--- src/rtl/median_pkg.sv ---
// -----------------------------------------------------------------------------
// median_pkg
//   Shared constants and types for the median filter datapath.
//   - PIX_W / ADDR_W : default pixel width and pixel ROM address width
//   - COORD_W        : width of row/column coordinates (1-based)
//   - WIN_TAPS       : number of taps in the 3x3 neighbourhood
//   - win_state_e    : state encoding of the window fetch FSM
//   - tap_dr/tap_dc  : row/column offset of tap k, k = 3*(dr+1)+(dc+1)
//   Offsets are carried as a 2-bit code: 0 -> -1, 1 -> 0, 2 -> +1.
// -----------------------------------------------------------------------------
package median_pkg;

  localparam int PIX_W    = 8;
  localparam int ADDR_W   = 18;
  localparam int COORD_W  = 10;
  localparam int WIN_TAPS = 9;
  localparam int TAP_W    = 4;

  typedef enum logic [1:0] {
    ST_IDLE  = 2'd0,
    ST_ISSUE = 2'd1,
    ST_DRAIN = 2'd2,
    ST_DONE  = 2'd3
  } win_state_e;

  localparam logic [1:0] OFS_NEG  = 2'd0;
  localparam logic [1:0] OFS_ZERO = 2'd1;
  localparam logic [1:0] OFS_POS  = 2'd2;

  // Row offset: taps 0..2 are the row above, 3..5 the centre row.
  function automatic logic [1:0] tap_dr(input logic [TAP_W-1:0] k);
    logic [1:0] ofs;
    case (k)
      4'd0, 4'd1, 4'd2: ofs = OFS_NEG;
      4'd3, 4'd4, 4'd5: ofs = OFS_ZERO;
      default:          ofs = OFS_POS;
    endcase
    return ofs;
  endfunction

  // Column offset: first column of each row triple is the left neighbour.
  function automatic logic [1:0] tap_dc(input logic [TAP_W-1:0] k);
    logic [1:0] ofs;
    case (k)
      4'd0, 4'd3, 4'd6: ofs = OFS_NEG;
      4'd1, 4'd4, 4'd7: ofs = OFS_ZERO;
      default:          ofs = OFS_POS;
    endcase
    return ofs;
  endfunction

endpackage

--- src/rtl/win_addr_gen.sv ---
// -----------------------------------------------------------------------------
// win_addr_gen
//   Combinational neighbour address generator. Clamps the centre coordinate
//   into [1,rows] x [1,cols], applies the tap offset, clamps again (edge
//   replication) and forms the linear ROM address (r-1)*cols + (c-1),
//   truncated to ADDR_W.
//   Ports:
//     row, col   : centre coordinate, 1-based
//     rows, cols : image dimensions
//     dr, dc     : offset codes (0 -> -1, 1 -> 0, 2 -> +1)
//     addr       : ROM address of the clamped neighbour
//     oob        : (WIN_ZERO_PAD_EN builds only) unclamped neighbour lies
//                  outside the image
//   Configuration macro: WIN_ZERO_PAD_EN adds the oob output.
//   rows = 0 or cols = 0 is not a meaningful image and is not handled.
// -----------------------------------------------------------------------------
module win_addr_gen #(
  parameter int ADDR_W = 18
) (
  input  logic [9:0]        row,
  input  logic [9:0]        col,
  input  logic [9:0]        rows,
  input  logic [9:0]        cols,
  input  logic [1:0]        dr,
  input  logic [1:0]        dc,
`ifdef WIN_ZERO_PAD_EN
  output logic              oob,
`endif
  output logic [ADDR_W-1:0] addr
);
  import median_pkg::*;

  localparam int XW = ADDR_W - COORD_W;

  logic [9:0]  row_c;
  logic [9:0]  col_c;
  logic [10:0] r_raw;
  logic [10:0] c_raw;
  logic        r_lo;
  logic        r_hi;
  logic        c_lo;
  logic        c_hi;
  logic [9:0]  r_cl;
  logic [9:0]  c_cl;
  logic [9:0]  r_m1;
  logic [9:0]  c_m1;

  always_comb begin
    // Centre clamp: a centre of 0 or beyond the image snaps to the edge.
    if (row == 10'd0)     row_c = 10'd1;
    else if (row > rows)  row_c = rows;
    else                  row_c = row;

    if (col == 10'd0)     col_c = 10'd1;
    else if (col > cols)  col_c = cols;
    else                  col_c = col;

    // Offset code is biased by one, so neighbour = centre + code - 1.
    // The centre is at least 1, so this never wraps below zero.
    r_raw = {1'b0, row_c} + {9'd0, dr} - 11'd1;
    c_raw = {1'b0, col_c} + {9'd0, dc} - 11'd1;

    r_lo = (r_raw == 11'd0);
    r_hi = (r_raw > {1'b0, rows});
    c_lo = (c_raw == 11'd0);
    c_hi = (c_raw > {1'b0, cols});

    if (r_lo)       r_cl = 10'd1;
    else if (r_hi)  r_cl = rows;
    else            r_cl = r_raw[9:0];

    if (c_lo)       c_cl = 10'd1;
    else if (c_hi)  c_cl = cols;
    else            c_cl = c_raw[9:0];

    r_m1 = r_cl - 10'd1;
    c_m1 = c_cl - 10'd1;
  end

  // All operands widened to ADDR_W so the product wraps modulo 2^ADDR_W.
  assign addr = ({{XW{1'b0}}, r_m1} * {{XW{1'b0}}, cols}) + {{XW{1'b0}}, c_m1};

`ifdef WIN_ZERO_PAD_EN
  assign oob = r_lo | r_hi | c_lo | c_hi;
`endif

endmodule

--- src/rtl/win_fetch.sv ---
// -----------------------------------------------------------------------------
// win_fetch
//   3x3 neighbourhood fetch stage. On a pix_done_sig pulse in IDLE the centre
//   coordinate and image size are latched; nine ROM reads are issued (one per
//   cycle, tap order k = 3*(dr+1)+(dc+1)), the returning pixels are shifted
//   into a collection register and the complete window is copied to win_data
//   in one cycle, followed by a one-cycle win_done_sig.
//   Timeline for a pulse in cycle T:
//     T+1..T+9 ISSUE (rom_addr for tap k in T+1+k)
//     T+2..T+10 capture rom_data
//     T+10 DRAIN (win_data loads at end of cycle), T+11 DONE (win_done_sig)
//   Ports:
//     CLK, RSTn        : clock, asynchronous active-low reset
//     pix_done_sig     : centre valid pulse; ignored unless IDLE
//     row_addr_sig     : centre row (1-based)
//     column_addr_sig  : centre column (1-based)
//     rows, cols       : image dimensions
//     rom_addr         : ROM read address; holds last value outside ISSUE
//     rom_data         : ROM read data, one cycle after rom_addr
//     win_data         : packed window, tap k at [PIX_W*k +: PIX_W]
//     win_done_sig     : one-cycle pulse after win_data updates
//     busy             : fetch in progress (T+1..T+11)
//   Configuration macro: WIN_ZERO_PAD_EN - taps whose unclamped coordinate
//   lies outside the image are captured as zero (reads still issue at the
//   clamped address, so timing is identical).
// -----------------------------------------------------------------------------
module win_fetch #(
  parameter int PIX_W  = median_pkg::PIX_W,
  parameter int ADDR_W = median_pkg::ADDR_W
) (
  input  logic                 CLK,
  input  logic                 RSTn,
  input  logic                 pix_done_sig,
  input  logic [9:0]           row_addr_sig,
  input  logic [9:0]           column_addr_sig,
  input  logic [9:0]           rows,
  input  logic [9:0]           cols,
  output logic [ADDR_W-1:0]    rom_addr,
  input  logic [PIX_W-1:0]     rom_data,
  output logic [9*PIX_W-1:0]   win_data,
  output logic                 win_done_sig,
  output logic                 busy
);
  import median_pkg::*;

  localparam int WIN_W = WIN_TAPS * PIX_W;
  localparam logic [TAP_W-1:0] LAST_TAP = TAP_W'(WIN_TAPS - 1);

  // FSM
  win_state_e state_q;
  win_state_e state_d;
  logic       accept;
  logic       issue;
  logic       drain;

  // Latched request
  logic [9:0] row_q, row_d;
  logic [9:0] col_q, col_d;
  logic [9:0] rows_q, rows_d;
  logic [9:0] cols_q, cols_d;

  // Tap counter and capture pipeline
  logic [TAP_W-1:0]  k_q, k_d;
  logic              cap_q, cap_d;
  logic [PIX_W-1:0]  tap_val;
  logic [WIN_W-1:0]  coll_q, coll_d;
  logic [WIN_W-1:0]  win_q, win_d;
  logic [ADDR_W-1:0] rom_addr_q, rom_addr_d;

  // Address generator
  logic [1:0]        gen_dr;
  logic [1:0]        gen_dc;
  logic [ADDR_W-1:0] gen_addr;

`ifdef WIN_ZERO_PAD_EN
  logic gen_oob;
  logic oob_q, oob_d;
`endif

  assign gen_dr = tap_dr(k_q);
  assign gen_dc = tap_dc(k_q);

  win_addr_gen #(
    .ADDR_W (ADDR_W)
  ) u_addr_gen (
    .row  (row_q),
    .col  (col_q),
    .rows (rows_q),
    .cols (cols_q),
    .dr   (gen_dr),
    .dc   (gen_dc),
`ifdef WIN_ZERO_PAD_EN
    .oob  (gen_oob),
`endif
    .addr (gen_addr)
  );

  // ---------------------------------------------------------------------------
  // FSM: state register
  // ---------------------------------------------------------------------------
  always_ff @(posedge CLK or negedge RSTn) begin
    if (!RSTn) state_q <= ST_IDLE;
    else       state_q <= state_d;
  end

  // ---------------------------------------------------------------------------
  // FSM: next state
  // ---------------------------------------------------------------------------
  always_comb begin
    state_d = state_q;
    case (state_q)
      ST_IDLE:  if (pix_done_sig) state_d = ST_ISSUE;
      ST_ISSUE: if (k_q == LAST_TAP) state_d = ST_DRAIN;
      ST_DRAIN: state_d = ST_DONE;
      ST_DONE:  state_d = ST_IDLE;
      default:  state_d = ST_IDLE;
    endcase
  end

  // ---------------------------------------------------------------------------
  // FSM: outputs
  // ---------------------------------------------------------------------------
  always_comb begin
    accept       = (state_q == ST_IDLE) && pix_done_sig;
    issue        = (state_q == ST_ISSUE);
    drain        = (state_q == ST_DRAIN);
    busy         = (state_q != ST_IDLE);
    win_done_sig = (state_q == ST_DONE);
    // Live address during ISSUE so tap k appears in cycle T+1+k; otherwise
    // the last issued address is held.
    rom_addr     = issue ? gen_addr : rom_addr_q;
  end

  // ---------------------------------------------------------------------------
  // Datapath next-state
  // ---------------------------------------------------------------------------
  always_comb begin
    row_d      = row_q;
    col_d      = col_q;
    rows_d     = rows_q;
    cols_d     = cols_q;
    if (accept) begin
      row_d  = row_addr_sig;
      col_d  = column_addr_sig;
      rows_d = rows;
      cols_d = cols;
    end

    k_d        = issue ? (k_q + 4'd1) : '0;
    // ROM data lags the address by one cycle, so capture runs one cycle
    // behind ISSUE and ends in DRAIN.
    cap_d      = issue;
    rom_addr_d = rom_addr;

`ifdef WIN_ZERO_PAD_EN
    oob_d   = issue ? gen_oob : oob_q;
    tap_val = oob_q ? '0 : rom_data;
`else
    tap_val = rom_data;
`endif

    // New taps enter at the top; after nine shifts tap 0 sits in the LSBs.
    coll_d = cap_q ? {tap_val, coll_q[WIN_W-1:PIX_W]} : coll_q;
    // DRAIN carries the final capture, so the whole window loads at once.
    win_d  = drain ? coll_d : win_q;
  end

  always_ff @(posedge CLK or negedge RSTn) begin
    if (!RSTn) begin
      row_q      <= '0;
      col_q      <= '0;
      rows_q     <= '0;
      cols_q     <= '0;
      k_q        <= '0;
      cap_q      <= 1'b0;
      coll_q     <= '0;
      win_q      <= '0;
      rom_addr_q <= '0;
`ifdef WIN_ZERO_PAD_EN
      oob_q      <= 1'b0;
`endif
    end else begin
      row_q      <= row_d;
      col_q      <= col_d;
      rows_q     <= rows_d;
      cols_q     <= cols_d;
      k_q        <= k_d;
      cap_q      <= cap_d;
      coll_q     <= coll_d;
      win_q      <= win_d;
      rom_addr_q <= rom_addr_d;
`ifdef WIN_ZERO_PAD_EN
      oob_q      <= oob_d;
`endif
    end
  end

  assign win_data = win_q;

endmodule

--- config.mk ---
export PLATFORM = asap7
export DESIGN_NAME = win_fetch
export DESIGN_NICKNAME = d
export VERILOG_FILES = /design/src/rtl/median_pkg.sv /design/src/rtl/win_addr_gen.sv /design/src/rtl/win_fetch.sv
export SDC_FILE = /design/constraint.sdc
export NUM_CORES = 1
export LEC_CHECK = 0
export BUFFER_PORTS_ARGS = -buffer_cell BUFx4_ASAP7_75t_R
export CORE_MARGIN = 1.2
export CORE_UTILIZATION = 42
export CORNER = TC
export CTS_CLUSTER_DIAMETER = 20
export DETAILED_ROUTE_END_ITERATION = 16
export GPL_TIMING_DRIVEN = 0
export PLACE_DENSITY = 0.71
export SETUP_SLACK_MARGIN = 5.0
export SYNTH_ARGS = -nofsm -noshare
export SYNTH_HDL_FRONTEND = slang
export SYNTH_SLANG_ARGS = --single-unit
--- constraint.sdc ---
# times in ps, capacitances in fF
create_clock -name CLK -period 3780 [get_ports CLK]
set_clock_uncertainty 20 [all_clocks]
set_input_delay 567 -clock CLK [delete_from_list [all_inputs] [get_ports CLK]]
set_output_delay 567 -clock CLK [all_outputs]
set_load 1 [all_outputs]
Word-level counts from Yosys, hierarchy flattened
Cells that the tools add are included.
{ "totals": {"memories": 0, "register_bits": 209, "mem_bits_ro": 0, "latchBits": 0, "elab_cells": 65, "ramBits": 0} }
{ "op_classes": {"n_div": 0, "n_mux": 16, "reduce_logical": 13, "shifts": 0, "eq_ne": 13, "magnitude_cmp": 4, "bitwise": 0, "addsub": 8, "n_mul": 1} }
{ "ops": {"columns": ["operator", "n"], "rows": [
  ["two-way mux 10 bit", 8],
  ["two-way mux 72 bit", 1],
  ["adder 10 x 2 -> 11 bit", 2],
  ["> comparator 11 x 10 -> 1 bit", 2],
  ["zero test 11 bit", 2],
  ["subtractor 11 x 1 -> 11 bit (second input constant)", 2],
  ["> comparator 10 bit", 2],
  ["zero test 10 bit", 2],
  ["subtractor 10 x 1 -> 10 bit (second input constant)", 2],
  ["adder 18 x 10 -> 18 bit", 1],
  ["multiplier 10 x 10 -> 18 bit", 1],
  ["two-way mux 18 bit", 1],
  ["== test 4 x 3 -> 1 bit (second input constant)", 4],
  ["OR reduction 3 bit", 4],
  ["== test 4 x 2 -> 1 bit (second input constant)", 2],
  ["one-hot mux 2 bit (2 select lines)", 2],
  ["one-hot mux 2 bit (4 select lines)", 1],
  ["adder 4 x 1 -> 4 bit (second input constant)", 1],
  ["== test 2 bit (second input constant)", 2],
  ["== test 4 x 1 -> 1 bit (second input constant)", 1],
  ["== test 4 bit (second input constant)", 1],
  ["zero test 4 bit", 1],
  ["two-way mux 2 bit", 2],
  ["two-way mux 4 bit", 1],
  ["7 further kinds", 7]
]} }

Depth between registers and ports, before layout
Gate-level depths: netlist of the first run.
{ "logic_depth": {"ltp_word": 12, "depth_mapped": 49, "mapped_depth_nobuf": 45} }

Modules after synthesis
Synthesis of the first run repeated with hierarchy kept, for this count alone.
{ "hier_totals": {"cells_unflattened": 1893, "hier_area_um2": 243.471} }
{ "modules_own_cells": {"columns": ["mod", "n_inst", "cells_each", "seq_area_each_um2", "area_per_inst_um2"], "rows": [
  ["win_fetch", 1, 898, 79.228, 134.544],
  ["win_addr_gen", 1, 995, 0.000, 108.927]
]} }

Worst setup path after synthesis of the first run
No wires, ideal clock.
{ "synth_path": {"kind": "flip-flop to output port", "from": "register rows_q[7]", "to": "output rom_addr[17]", "required_time_ps": 3193.0, "t_arrival_ps": 1584.3, "path_slack_ps": 1608.7, "stages_incl_launch_ff": 47, "n_path_buf": 4, "cell_sequence": "DFFASRHQNx1 BUFx3 INVx1 OAI22x1 OA211x2 OA22x2 BUFx2 OA21x2 OR3x1 AO21x1 FAx1 INVx1 OA31x2 AO22x1 XNOR2x2 NAND2x1 OR3x1 AO22x1 [11 not listed] FAx1 INVx1 FAx1 MAJx2 MAJx2 MAJx2 MAJx2 MAJx2 OA22x2 OR3x1 AO21x1 AO22x1 OR3x1 AND2x2 XNOR2x2 XNOR2x2 XNOR2x1 AO21x2"} }
{ "synth_between": {"elab_chain_len": 12} }
{ "synth_lines": {"columns": ["item", "line", "rtl"], "rows": [
  ["from (decl)", "win_fetch.sv:59", "logic [9:0] rows_q, rows_d;"],
  ["from (signal assigned)", "win_fetch.sv:185", "rows_q <= rows_d;"],
  ["> comparator 10 bit", "win_addr_gen.sv:51", "else if (row > rows) row_c = rows;"],
  ["two-way mux 10 bit", "win_addr_gen.sv:51", null],
  ["two-way mux 10 bit", "win_addr_gen.sv:50", "if (row == 10'd0) row_c = 10'd1;"],
  ["adder 10 x 2 -> 11 bit", "win_addr_gen.sv:60", "r_raw = {1'b0, row_c} + {9'd0, dr} - 11'd1;"],
  ["subtractor 11 x 1 -> 11 bit", "win_addr_gen.sv:60", null],
  ["> comparator 11 x 10 -> 1 bit", "win_addr_gen.sv:64", "r_hi = (r_raw > {1'b0, rows});"],
  ["two-way mux 10 bit", "win_addr_gen.sv:69", "else if (r_hi) r_cl = rows;"],
  ["two-way mux 10 bit (*)", "win_addr_gen.sv:68", "if (r_lo) r_cl = 10'd1;"],
  ["subtractor 10 x 1 -> 10 bit (*)", "win_addr_gen.sv:76", "r_m1 = r_cl - 10'd1;"],
  ["multiplier 10 x 10 -> 18 bit (*)", "win_addr_gen.sv:81", "assign addr = ({{XW{1'b0}}, r_m1} * {{XW{1'b0}}, cols}) + {{XW{1'b0}}, c_m1};"],
  ["adder 18 x 10 -> 18 bit (*)", "win_addr_gen.sv:81", null],
  ["two-way mux 18 bit (*)", "win_fetch.sv:131", "rom_addr = issue ? gen_addr : rom_addr_q;"],
  ["to (decl)", "win_fetch.sv:38", "output logic [ADDR_W-1:0] rom_addr,"]
]} }
Mark *: on every way between the ends. The rest lies on a longest branch, timed or not.

Worst setup path in the final report of the first run
Ends and elaborated chain as after synthesis.

==> results of run 1 <==
==> layer usage <==
metal  vias to the layer above  global-route usage (%)
M7                           -                       0
M6                           0                       0
M5                           0                    1.42
M4                         112                    1.64
M3                         936                    18.6
M2                        9573                    20.6
M1                        6226                       -
==> cells in the mapped netlist (all sizes together), types with 37 or more instances <==
cell	count
OR2	53
DFFASRHQN	209
NAND2	119
INV	255
AND3	38
FA	70
XNOR2	89
NOR2	182
BUF	108
AO21	197
XOR2	37
OA21	127
AND2	66
==> path summary, 6_finish.rpt <==
| check | slack [ps] | from | to | cells past startpoint |
|---|---|---|---|---|
| max | 1381 | rows_q[7] | rom_addr[17] | 49 |
| min | 36 | rom_addr_q[4] | rom_addr_q[4] | 1 |
| max reg2reg | 2045 | rows_q[7] | rom_addr_q[17] | 48 |
| min reg2reg | 36 | rom_addr_q[4] | rom_addr_q[4] | 1 |
| max in group asynchronous | 3124 | RSTn | coll_q[60] | 3 |
| min in group asynchronous | 460 | RSTn | rom_addr_q[15] | 1 |
==> area by class of cell <==
type / instances / area [sq um]
clock buffer: 20 / 5.10
inverter: 255 / 11.2
multi-input combinational: 1235 / 138
buffer: 108 / 8.41
timing repair buffer: 145 / 15.8
tap: 174 / 5.07
sequential: 209 / 79.2
fill: 2822 / 284
clock inverter: 4 / 0.612
tie: 209 / 9.14
==> through the flow <==
step | util, % | hold WS (ps) | instances | setup WS (ps) | area (sq um)
floorplan | - | 36.3 | 2016 | 1609 | 246
global placement | 47.7 | 35.9 | 2332 | 1486 | 266
detailed placement | 47.9 | 36.5 | 2335 | 1480 | 267
CTS | 49.0 | 36.0 | 2359 | 1385 | 273
global route | 49.0 | 37.4 | 2359 | 1320 | 273
finish | 49.0 | 35.6 | 2359 | 1381 | 273
==> logic make-up (layout without fill, tap and decap cells) <==
group           count (synthesis)  count (layout)  share of synthesized area [%]
other cells                     1             209                         0.0185
fa+ha+maj                      97              97                           7.53
compound gates                479             479                           21.7
buf+inv                       363             532                           8.26
flops                         209             209                           33.4
xor+xnor                      126             126                           8.57
simple gates                  533             533                           20.4
==> registers in the layout, summed over array words and instances (netlist names) <==
signal,flops
coll_q,72
win_data,72
rom_addr_q,18
col_q,10
cols_q,10
row_q,10
rows_q,10
k_q,4
state_q,2
cap_q,1
==> worst max-delay path: cells and delay by family, from the launching register on <==
family,cells,cell delay (ps)
compound gates,15,469
xor+xnor,6,196
fa+ha+maj,11,447
buf+inv,7,233
flops,1,67
simple gates,10,303
==> qor.txt, run 1 <==
result of the run: complete, no violations
M3 WL: 2540 microns
final hold vios: 0
Post-Syn Instances: 1,808
vias post-DR: 16,800
vias in the first global route: 15,700
Post-CTS Setup Repair Bufs: 0
Syn-to-layout area delta: 15.1%
most used cell, CP: MAJx2
Synth Register Bits: 209
commonest non-fill, non-tap cell in the layout: INVx1
startpoint types: register
post-route setup TNS: 0 ps
top sig layer: M5
Core Rows: 87
Clock Latency Late Sink: 85 ps
Clock transition at path regs: 18 ps
measured slew at the worst slew-check pin: 138 ps
Seq/Total Area, Yosys: 33.4%
ANT cells: 0
RSZ-0062 raised after global routing: no
I/O pin count: 143
GRT Total Usage: 8.72%
CP Class: reg -> out
Die ar.: 684 sq um
H-tree levels: 1
die height: 26.1 microns
Mapped Area: 237 sq um
layout cell share with drive strength beyond 1: 33.5%
CTS root buf: BUFx8
core area: 557 sq um
DRT iter0 DRCs: 410
Slowest Stage Delay on Critical Path: 72 ps
Starting Density: 42.5%
CP Data Required Time: 3193 ps
drt wl/cell: 2.10 microns
Mapped Avg Cell Area: 0.131 sq um
Die W: 26.1 microns
Max-Cap Viols: 0
first-pass GRT wire length: 7930 microns
final number of setup-violating endpoints: 0
Synth top area share: 33.4%
worst hold path class: reg -> reg
Period Utilization, post-route: 63.5%
worst-path fanout max: 10
CTS tree: done
drc violations: 0
Arr. time, crit path: 1812 ps
Max-slew headroom: 56.9%
cts hold-fix bufs: 0
RePlAce Congestion: 0.572
largest net degree at the start of global routing: 63
Max Root-Sink Buffers: 3
drt pass-1 iters: 4
synth warn: 1
Routed Antenna Nets: 0
Critical Path End Type: primary output
Vias/cell: 7.14
count of port buffers added during placement: 142
commonest non-fill, non-tap cells in the layout: INVx1 (255), DFFASRHQNx1 (209), TIEHIx1 (209), AO21x1 (195), NOR2x1 (179)
clk sink count: 209
Peak Freq: 0.417 GHz
share of flip-flops with an asynchronous set or reset: 100%
dpl hpwl: 3940 microns
GRT overflow: 0
Yosys top cell by area: DFFASRHQNx1
slowest CP cell: FAx1
DR WL M4: 428 microns
count of cell types in the netlist: 47
CTS Buf Count: 14
Pins Over Slew Limit: 0
top post-synthesis cells by area: DFFASRHQNx1 (33%), AO21x1 (7.2%), NOR2x1 (6.6%), FAx1 (6.0%), XNOR2x2 (5.6%)
final WL: 4960 microns
Final #Nets: 2,298
post-layout min period: 2399 ps
post-CTS resize count: 0
Top FF cell, synth: DFFASRHQNx1
wl on M2: 1880 microns
Power of run 1 is not shown: default switching activity piles up to over one toggle a cycle in this logic, so the estimate is an artifact.
==> run 2, diff against run 1 <==
ABC_AREA = 1   (was unset)
PLACE_DENSITY = 0.73   (was 0.71)
clock period = 1955 ps   (was 3780 ps; I/O delays follow)
==> run 2 against run 1 <==
Compared with the run above:
- utilization rose by 0.46 points
- hold slack improved by 9.9 ps
- sequential cell count did not move
- sequential share of layout area fell by 0.85 points
- synthesized area rose by 1.8%
- via count fell by 2.3%
- register-to-register slack got worse by 1600 ps
- critical path depth rose by 3
- routed wire length fell by 2.4%
- largest cell class unchanged
- global-route usage fell by 0.36 points
- count of clock-buffer cells in the layout fell by 1
- critical path type unchanged
==> qor.txt, run 2 <==
result of the run: complete, no violations (unchanged)
synth warn: 1 (unchanged)
CTS tree: done (unchanged)
Routed Antenna Nets: 0 (unchanged)
Clock Latency Late Sink: 84 ps (was 85 ps)
commonest non-fill, non-tap cell in the layout: INVx1 (unchanged)
largest net degree at the start of global routing: 77 (was 63)
RSZ-0062 raised after global routing: no (unchanged)
most frequent cell after synthesis: INVx1 (unchanged)
clk sink count: 209 (unchanged)
post-layout min period: 1887 ps
count of port buffers added during placement: 142 (unchanged)
core area: 568 sq um (was 557 sq um)
Final #Nets: 2,498 (was 2,298)
dpl hpwl: 3950 microns (was 3940 microns)
final WL: 4840 microns (was 4960 microns)
Synth top area share: 32.8% (was 33.4%)
final number of setup-violating endpoints: 0 (unchanged)
Period Utilization, post-route: 96.5%
count of cell types in the netlist: 44 (was 47)
Vias/cell: 6.43 (was 7.14)
startpoint types: register (unchanged)
CP Class: reg -> out (unchanged)
worst-path fanout max: 10 (unchanged)
worst hold path class: reg -> reg (unchanged)
die height: 26.4 microns (was 26.1 microns)
Yosys top cell by area: DFFASRHQNx1 (unchanged)
Max-slew headroom: 33.9% (was 56.9%)
CTS Buf Count: 14 (unchanged)
Syn-to-layout area delta: 16.4% (was 15.1%)
Pins Over Slew Limit: 0 (unchanged)
commonest cells in the netlist: INVx1 (421), NOR2x1 (309), AO21x1 (235) (was INVx1 (255), DFFASRHQNx1 (209), AO21x1 (195))
drt wl/cell: 1.89 microns (was 2.10 microns)
Max-Cap Viols: 0 (unchanged)
post-route insts no fill: 2,559 (was 2,359)
slowest CP cell: FAx1 (unchanged)
first-pass GRT wire length: 7800 microns (was 7930 microns)
Top FF cell, synth: DFFASRHQNx1 (unchanged)
Max Root-Sink Buffers: 3 (unchanged)
H-tree levels: 1 (unchanged)
dpl cells: 2,494 (was 2,335)
drc violations: 0 (unchanged)
drt pass-1 iters: 6 (was 4)
Die W: 26.4 microns (was 26.1 microns)
vias in the first global route: 15,600 (was 15,700)
Die ar.: 695 sq um (was 684 sq um)
RePlAce Congestion: 0.585 (was 0.572)
Clock transition at path regs: 16 ps (was 18 ps)
placed cell area: 271 sq um (was 267 sq um)
CTS root buf: BUFx8 (unchanged)
Post-Syn Instances: 1,966 (was 1,808)
Arr. time, crit path: 1574 ps (was 1812 ps)
Seq/Total Area, Yosys: 32.8% (was 33.4%)
most used cell, CP: NAND2x1 (was MAJx2)
post-route setup TNS: 0 ps (unchanged)
commonest non-fill, non-tap cells in the layout: INVx1 (413), NOR2x1 (309), AO21x1 (235), DFFASRHQNx1 (209), TIEHIx1 (209) (was INVx1 (255), DFFASRHQNx1 (209), TIEHIx1 (209), AO21x1 (195), NOR2x1 (179))
Slowest Stage Delay on Critical Path: 79 ps (was 72 ps)
final hold vios: 0 (unchanged)
Mapped Area: 241 sq um (was 237 sq um)
GRT Total Usage: 8.37% (was 8.72%)
post-route cell area: 281 sq um (was 273 sq um)
Critical Path End Type: primary output (unchanged)
top post-synthesis cells by area: DFFASRHQNx1 (33%), NOR2x1 (11%), AO21x1 (8.5%), INVx1 (7.6%), NAND2x1 (6.3%) (was DFFASRHQNx1 (33%), AO21x1 (7.2%), NOR2x1 (6.6%), FAx1 (6.0%), XNOR2x2 (5.6%))
Peak Freq: 0.530 GHz
DRT iter0 DRCs: 317 (was 410)
Core Rows: 88 (was 87)
cts hold-fix bufs: 0 (unchanged)
Mapped Avg Cell Area: 0.123 sq um (was 0.131 sq um)
vias post-DR: 16,500 (was 16,800)
share of flip-flops with an asynchronous set or reset: 100% (unchanged)
GRT overflow: 0 (unchanged)
layout cell share with drive strength beyond 1: 22.4% (was 33.5%)
measured slew at the worst slew-check pin: 211 ps (was 138 ps)
I/O pin count: 143 (unchanged)
Starting Density: 42.4% (was 42.5%)
Synth Register Bits: 209 (unchanged)
ANT cells: 0 (unchanged)
CP Data Required Time: 1642 ps (was 3193 ps)
==> run 2: changes by cell type after synthesis, moves of 40 or more <==
cell     previous run  this run
AO21x1            195       235
INVx1             255       421
NAND2x1           119       173
NOR2x1            179       309
OA21x2            127        23
OAI21x1            23        75
OR2x2              53         2
XNOR2x2            82        21
XOR2x2             37        78
==> run 2: kinds of logic after synthesis <==
logic type / count (synthesis) / synth area share, %
other: 1 / 0.0181
XOR/XNOR: 107 / 7.16
AND/OR/NAND/NOR: 636 / 25.3
buffers and inverters: 510 / 10.6
adder cells (fa/ha/maj): 78 / 6.36
AO/OA/AOI/OAI: 425 / 17.8
flip-flops: 209 / 32.8
==> run 2: layout make-up <==
| cell class | count | area (sq um) |
|---|---|---|
| fillers | 2876 | 288 |
| multi-input cells | 1246 | 137 |
| flip-flops and latches | 209 | 79.2 |
| repair buffers | 187 | 19.4 |
| inverters | 433 | 19.3 |
| tie cells | 209 | 9.14 |
| plain buffers | 77 | 6.46 |
| well taps | 176 | 5.13 |
| clock buffers | 19 | 5.03 |
| clock inverters | 3 | 0.612 |
==> run 2: metrics by stage <==
stage / hold WS [ps] / worst slack, ps / util (%)
floorplan: 43.7 / 181 / -
global placement: 45.2 / 6.38 / 47.5
detailed placement: 45.4 / -9.42 / 47.7
CTS: 45.2 / 8.47 / 48.7
global route: 46.8 / 3.33 / 49.4
finish: 45.5 / 68.1 / 49.4
==> run 2: what timing repair did <==
item / 4_1_cts / 5_1_grt
setup endpoints to repair: 5 / 2
setup buffers: 4 / 39
cloned: 0 / 0
pin swaps: 2 / 31
resized for setup: 2 / 11
==> run 2: worst max-delay path, delay by kind of cell (launching register included) <==
kind / cells / cell delay [ps]
AOI/OAI and AO/OA: 16 / 355
xor gates and xnor gates: 5 / 175
adders and majority gates: 5 / 290
buffers and inverters: 9 / 256
DFF: 1 / 55
and+or+nand+nor: 17 / 346
==> run 2: metal layers <==
layer | wire length, microns | global-route usage, %
M7 | 0 | 0
M6 | 0 | 0
M5 | 67 | 0.721
M4 | 437 | 1.79
M3 | 2560 | 18.3
M2 | 1780 | 19.6
==> run 2: path summary, 6_finish.rpt <==
check | endpoint | slack [ps] | start | cells after the start
setup / recovery | rom_addr[17] | 68 | cols_q[6] | 52
hold / removal | coll_q[0] | 45 | coll_q[0] | 2
setup reg to reg | rom_addr_q[17] | 454 | cols_q[6] | 51
hold reg to reg | coll_q[0] | 45 | coll_q[0] | 2
max in group asynchronous | row_q[7] | 1577 | RSTn | 2
min in group asynchronous | win_data[3] | 191 | RSTn | 1
Power of run 2 is left out for the same reason.
==> run 3, diff against run 2 <==
CELL_PAD_IN_SITES_DETAIL_PLACEMENT = 1   (was unset)
CELL_PAD_IN_SITES_GLOBAL_PLACEMENT = 2   (was unset)
CORE_UTILIZATION = 36   (was 42)
PLACE_DENSITY = 0.89   (was 0.73)
==> run 3 against run 2 <==
Compared with the run above:
- first-iteration DRC count is 6.3% lower
- die area is 15% higher
- worst setup slack worse by 0.069 ps
- routed wire length is 8.9% higher
- sequential share of layout area is 0.36 points lower
- maximum frequency hardly changed
- largest cell class unchanged
==> qor.txt, run 3 (same netlist as run 2, synthesis figures left out) <==
CTS Buf Count: 14 (unchanged)
final number of setup-violating endpoints: 0 (unchanged)
worst-path fanout max: 9 (was 10)
Critical Path End Type: primary output (unchanged)
drt pass-1 iters: 4 (was 6)
Final #Nets: 2,516 (was 2,498)
Clock Latency Late Sink: 84 ps (about the same)
Max Root-Sink Buffers: 3 (unchanged)
Die W: 28.3 microns (was 26.4 microns)
Starting Density: 36.4% (was 42.4%)
final WL: 5270 microns (was 4840 microns)
startpoint types: register (unchanged)
commonest non-fill, non-tap cell in the layout: INVx1 (unchanged)
largest net degree at the start of global routing: 73 (was 77)
drt wl/cell: 2.00 microns (was 1.89 microns)
Max-slew headroom: 46.8% (was 33.9%)
worst hold path class: reg -> reg (unchanged)
measured slew at the worst slew-check pin: 170 ps (was 211 ps)
final hold vios: 0 (unchanged)
CP Data Required Time: 1642 ps (about the same)
drc violations: 0 (unchanged)
Die ar.: 800 sq um (was 695 sq um)
H-tree levels: 1 (unchanged)
CTS root buf: BUFx8 (unchanged)
core area: 662 sq um (was 568 sq um)
Fillers: 4,311 (was 2,876)
cts hold-fix bufs: 0 (unchanged)
Max-Cap Viols: 0 (unchanged)
Clock transition at path regs: 15 ps (was 16 ps)
CP Class: reg -> out (unchanged)
first-pass GRT wire length: 8430 microns (was 7800 microns)
Syn-to-layout area delta: 17.9% (was 16.4%)
DRT iter0 DRCs: 297 (was 317)
Period Utilization, post-route: 96.5% (about the same)
GRT overflow: 0 (unchanged)
sequential cell area: 79.2 sq um (unchanged)
worst path bufs/invs: 13 (was 9)
I/O pin count: 143 (unchanged)
commonest non-fill, non-tap cells in the layout: INVx1 (412), NOR2x1 (307), AO21x1 (235), DFFASRHQNx1 (209), TIEHIx1 (209) (was INVx1 (413), NOR2x1 (309), AO21x1 (235), DFFASRHQNx1 (209), TIEHIx1 (209))
Peak Freq: 0.530 GHz (about the same)
vias in the first global route: 16,200 (was 15,600)
die height: 28.3 microns (was 26.4 microns)
Core Rows: 95 (was 88)
Slowest Stage Delay on Critical Path: 88 ps (was 79 ps)
count of port buffers added during placement: 142 (unchanged)
RePlAce Congestion: 0.565 (was 0.585)
CTS tree: done (unchanged)
GRT Total Usage: 7.95% (was 8.37%)
Pins Over Slew Limit: 0 (unchanged)
slowest CP cell: FAx1 (unchanged)
Vias/cell: 6.21 (was 6.43)
post-layout min period: 1887 ps (about the same)
dpl hpwl: 4370 microns (was 3950 microns)
post-route setup TNS: 0 ps (unchanged)
Routed Antenna Nets: 0 (unchanged)
Arr. time, crit path: 1574 ps (about the same)
Multi-input gate area: 137 sq um (about the same)
ANT cells: 0 (unchanged)
layout cell share with drive strength beyond 1: 23.1% (was 22.4%)
result of the run: complete, no violations (unchanged)
critical path's top delay family: compound AO/OA/AOI/OAI gates (unchanged)
clk sink count: 209 (unchanged)
vias post-DR: 16,400 (was 16,500)
-- run 3: cell count changes in the layout (fill, tap and decap cells not counted), sizes merged --
cell	change
BUF	+19
CKINVDC	+1
-- run 3: layer usage --
layer / up-vias / part of all wire, % / track usage, % / wire, microns
M3: 578 / 53 / 17.7 / 2800
M7: - / 0 / 0 / 0
M6: 0 / 0 / 0 / 0
M2: 9321 / 39 / 18.0 / 2040
M1: 6431 / - / - / -
M4: 66 / 6.8 / 1.85 / 357
M5: 0 / 1.4 / 0.762 / 73
-- run 3: metrics by stage --
stage	setup slack [ps]	instance area, sq um	std cells	hold slack, ps	utilization, %
3_3_place_gp	-6.34	272	2554	45.1	41.0
3_5_place_dp	-24.5	273	2556	45.8	41.2
5_1_grt	-2.32	284	2641	48.0	43.0
6_report	68.0	284	2641	45.1	43.0
2_1_floorplan	181	250	2174	43.7	-
4_1_cts	7.37	279	2586	45.5	42.1
-- run 3: area by class of cell --
type,count,area share (%)
multi-input combinational,1246,48.1
sequential,209,27.9
timing repair buffer,205,7.38
inverter,433,6.79
tie,209,3.21
tap,238,2.44
buffer,77,2.28
clock buffer,20,1.70
clock inverter,4,0.287
-- run 3: worst register-to-register path: cells and delay by family, from the launching register on --
family / cells / stage delay [ps]
adders and majority gates: 5 / 323
xor gates and xnor gates: 6 / 196
and+or+nand+nor: 16 / 268
AOI/OAI and AO/OA: 13 / 342
buffers and inverters: 12 / 269
DFF: 1 / 58
-- run 3: what timing repair did --
item | 4_1_cts | 5_1_grt
hold endpoints to repair | 0 | 0
setup endpoints to repair | 6 | 3
gates cloned | 0 | 0
setup buffers | 6 | 55
resized for setup | 2 | 18
pin swaps | 4 | 41
-- run 3: final timing paths --
check	startpoint	end	slack [ps]	cells after the start
setup / recovery	rows_q[7]	rom_addr[17]	68	53
hold / removal	rom_addr_q[5]	rom_addr_q[5]	45	2
setup reg to reg	rows_q[7]	rom_addr_q[17]	455	52
hold reg to reg	rom_addr_q[5]	rom_addr_q[5]	45	2
max in group asynchronous	RSTn	row_q[2]	1574	2
min in group asynchronous	RSTn	coll_q[19]	192	1
Power of run 3 is left out for the same reason.
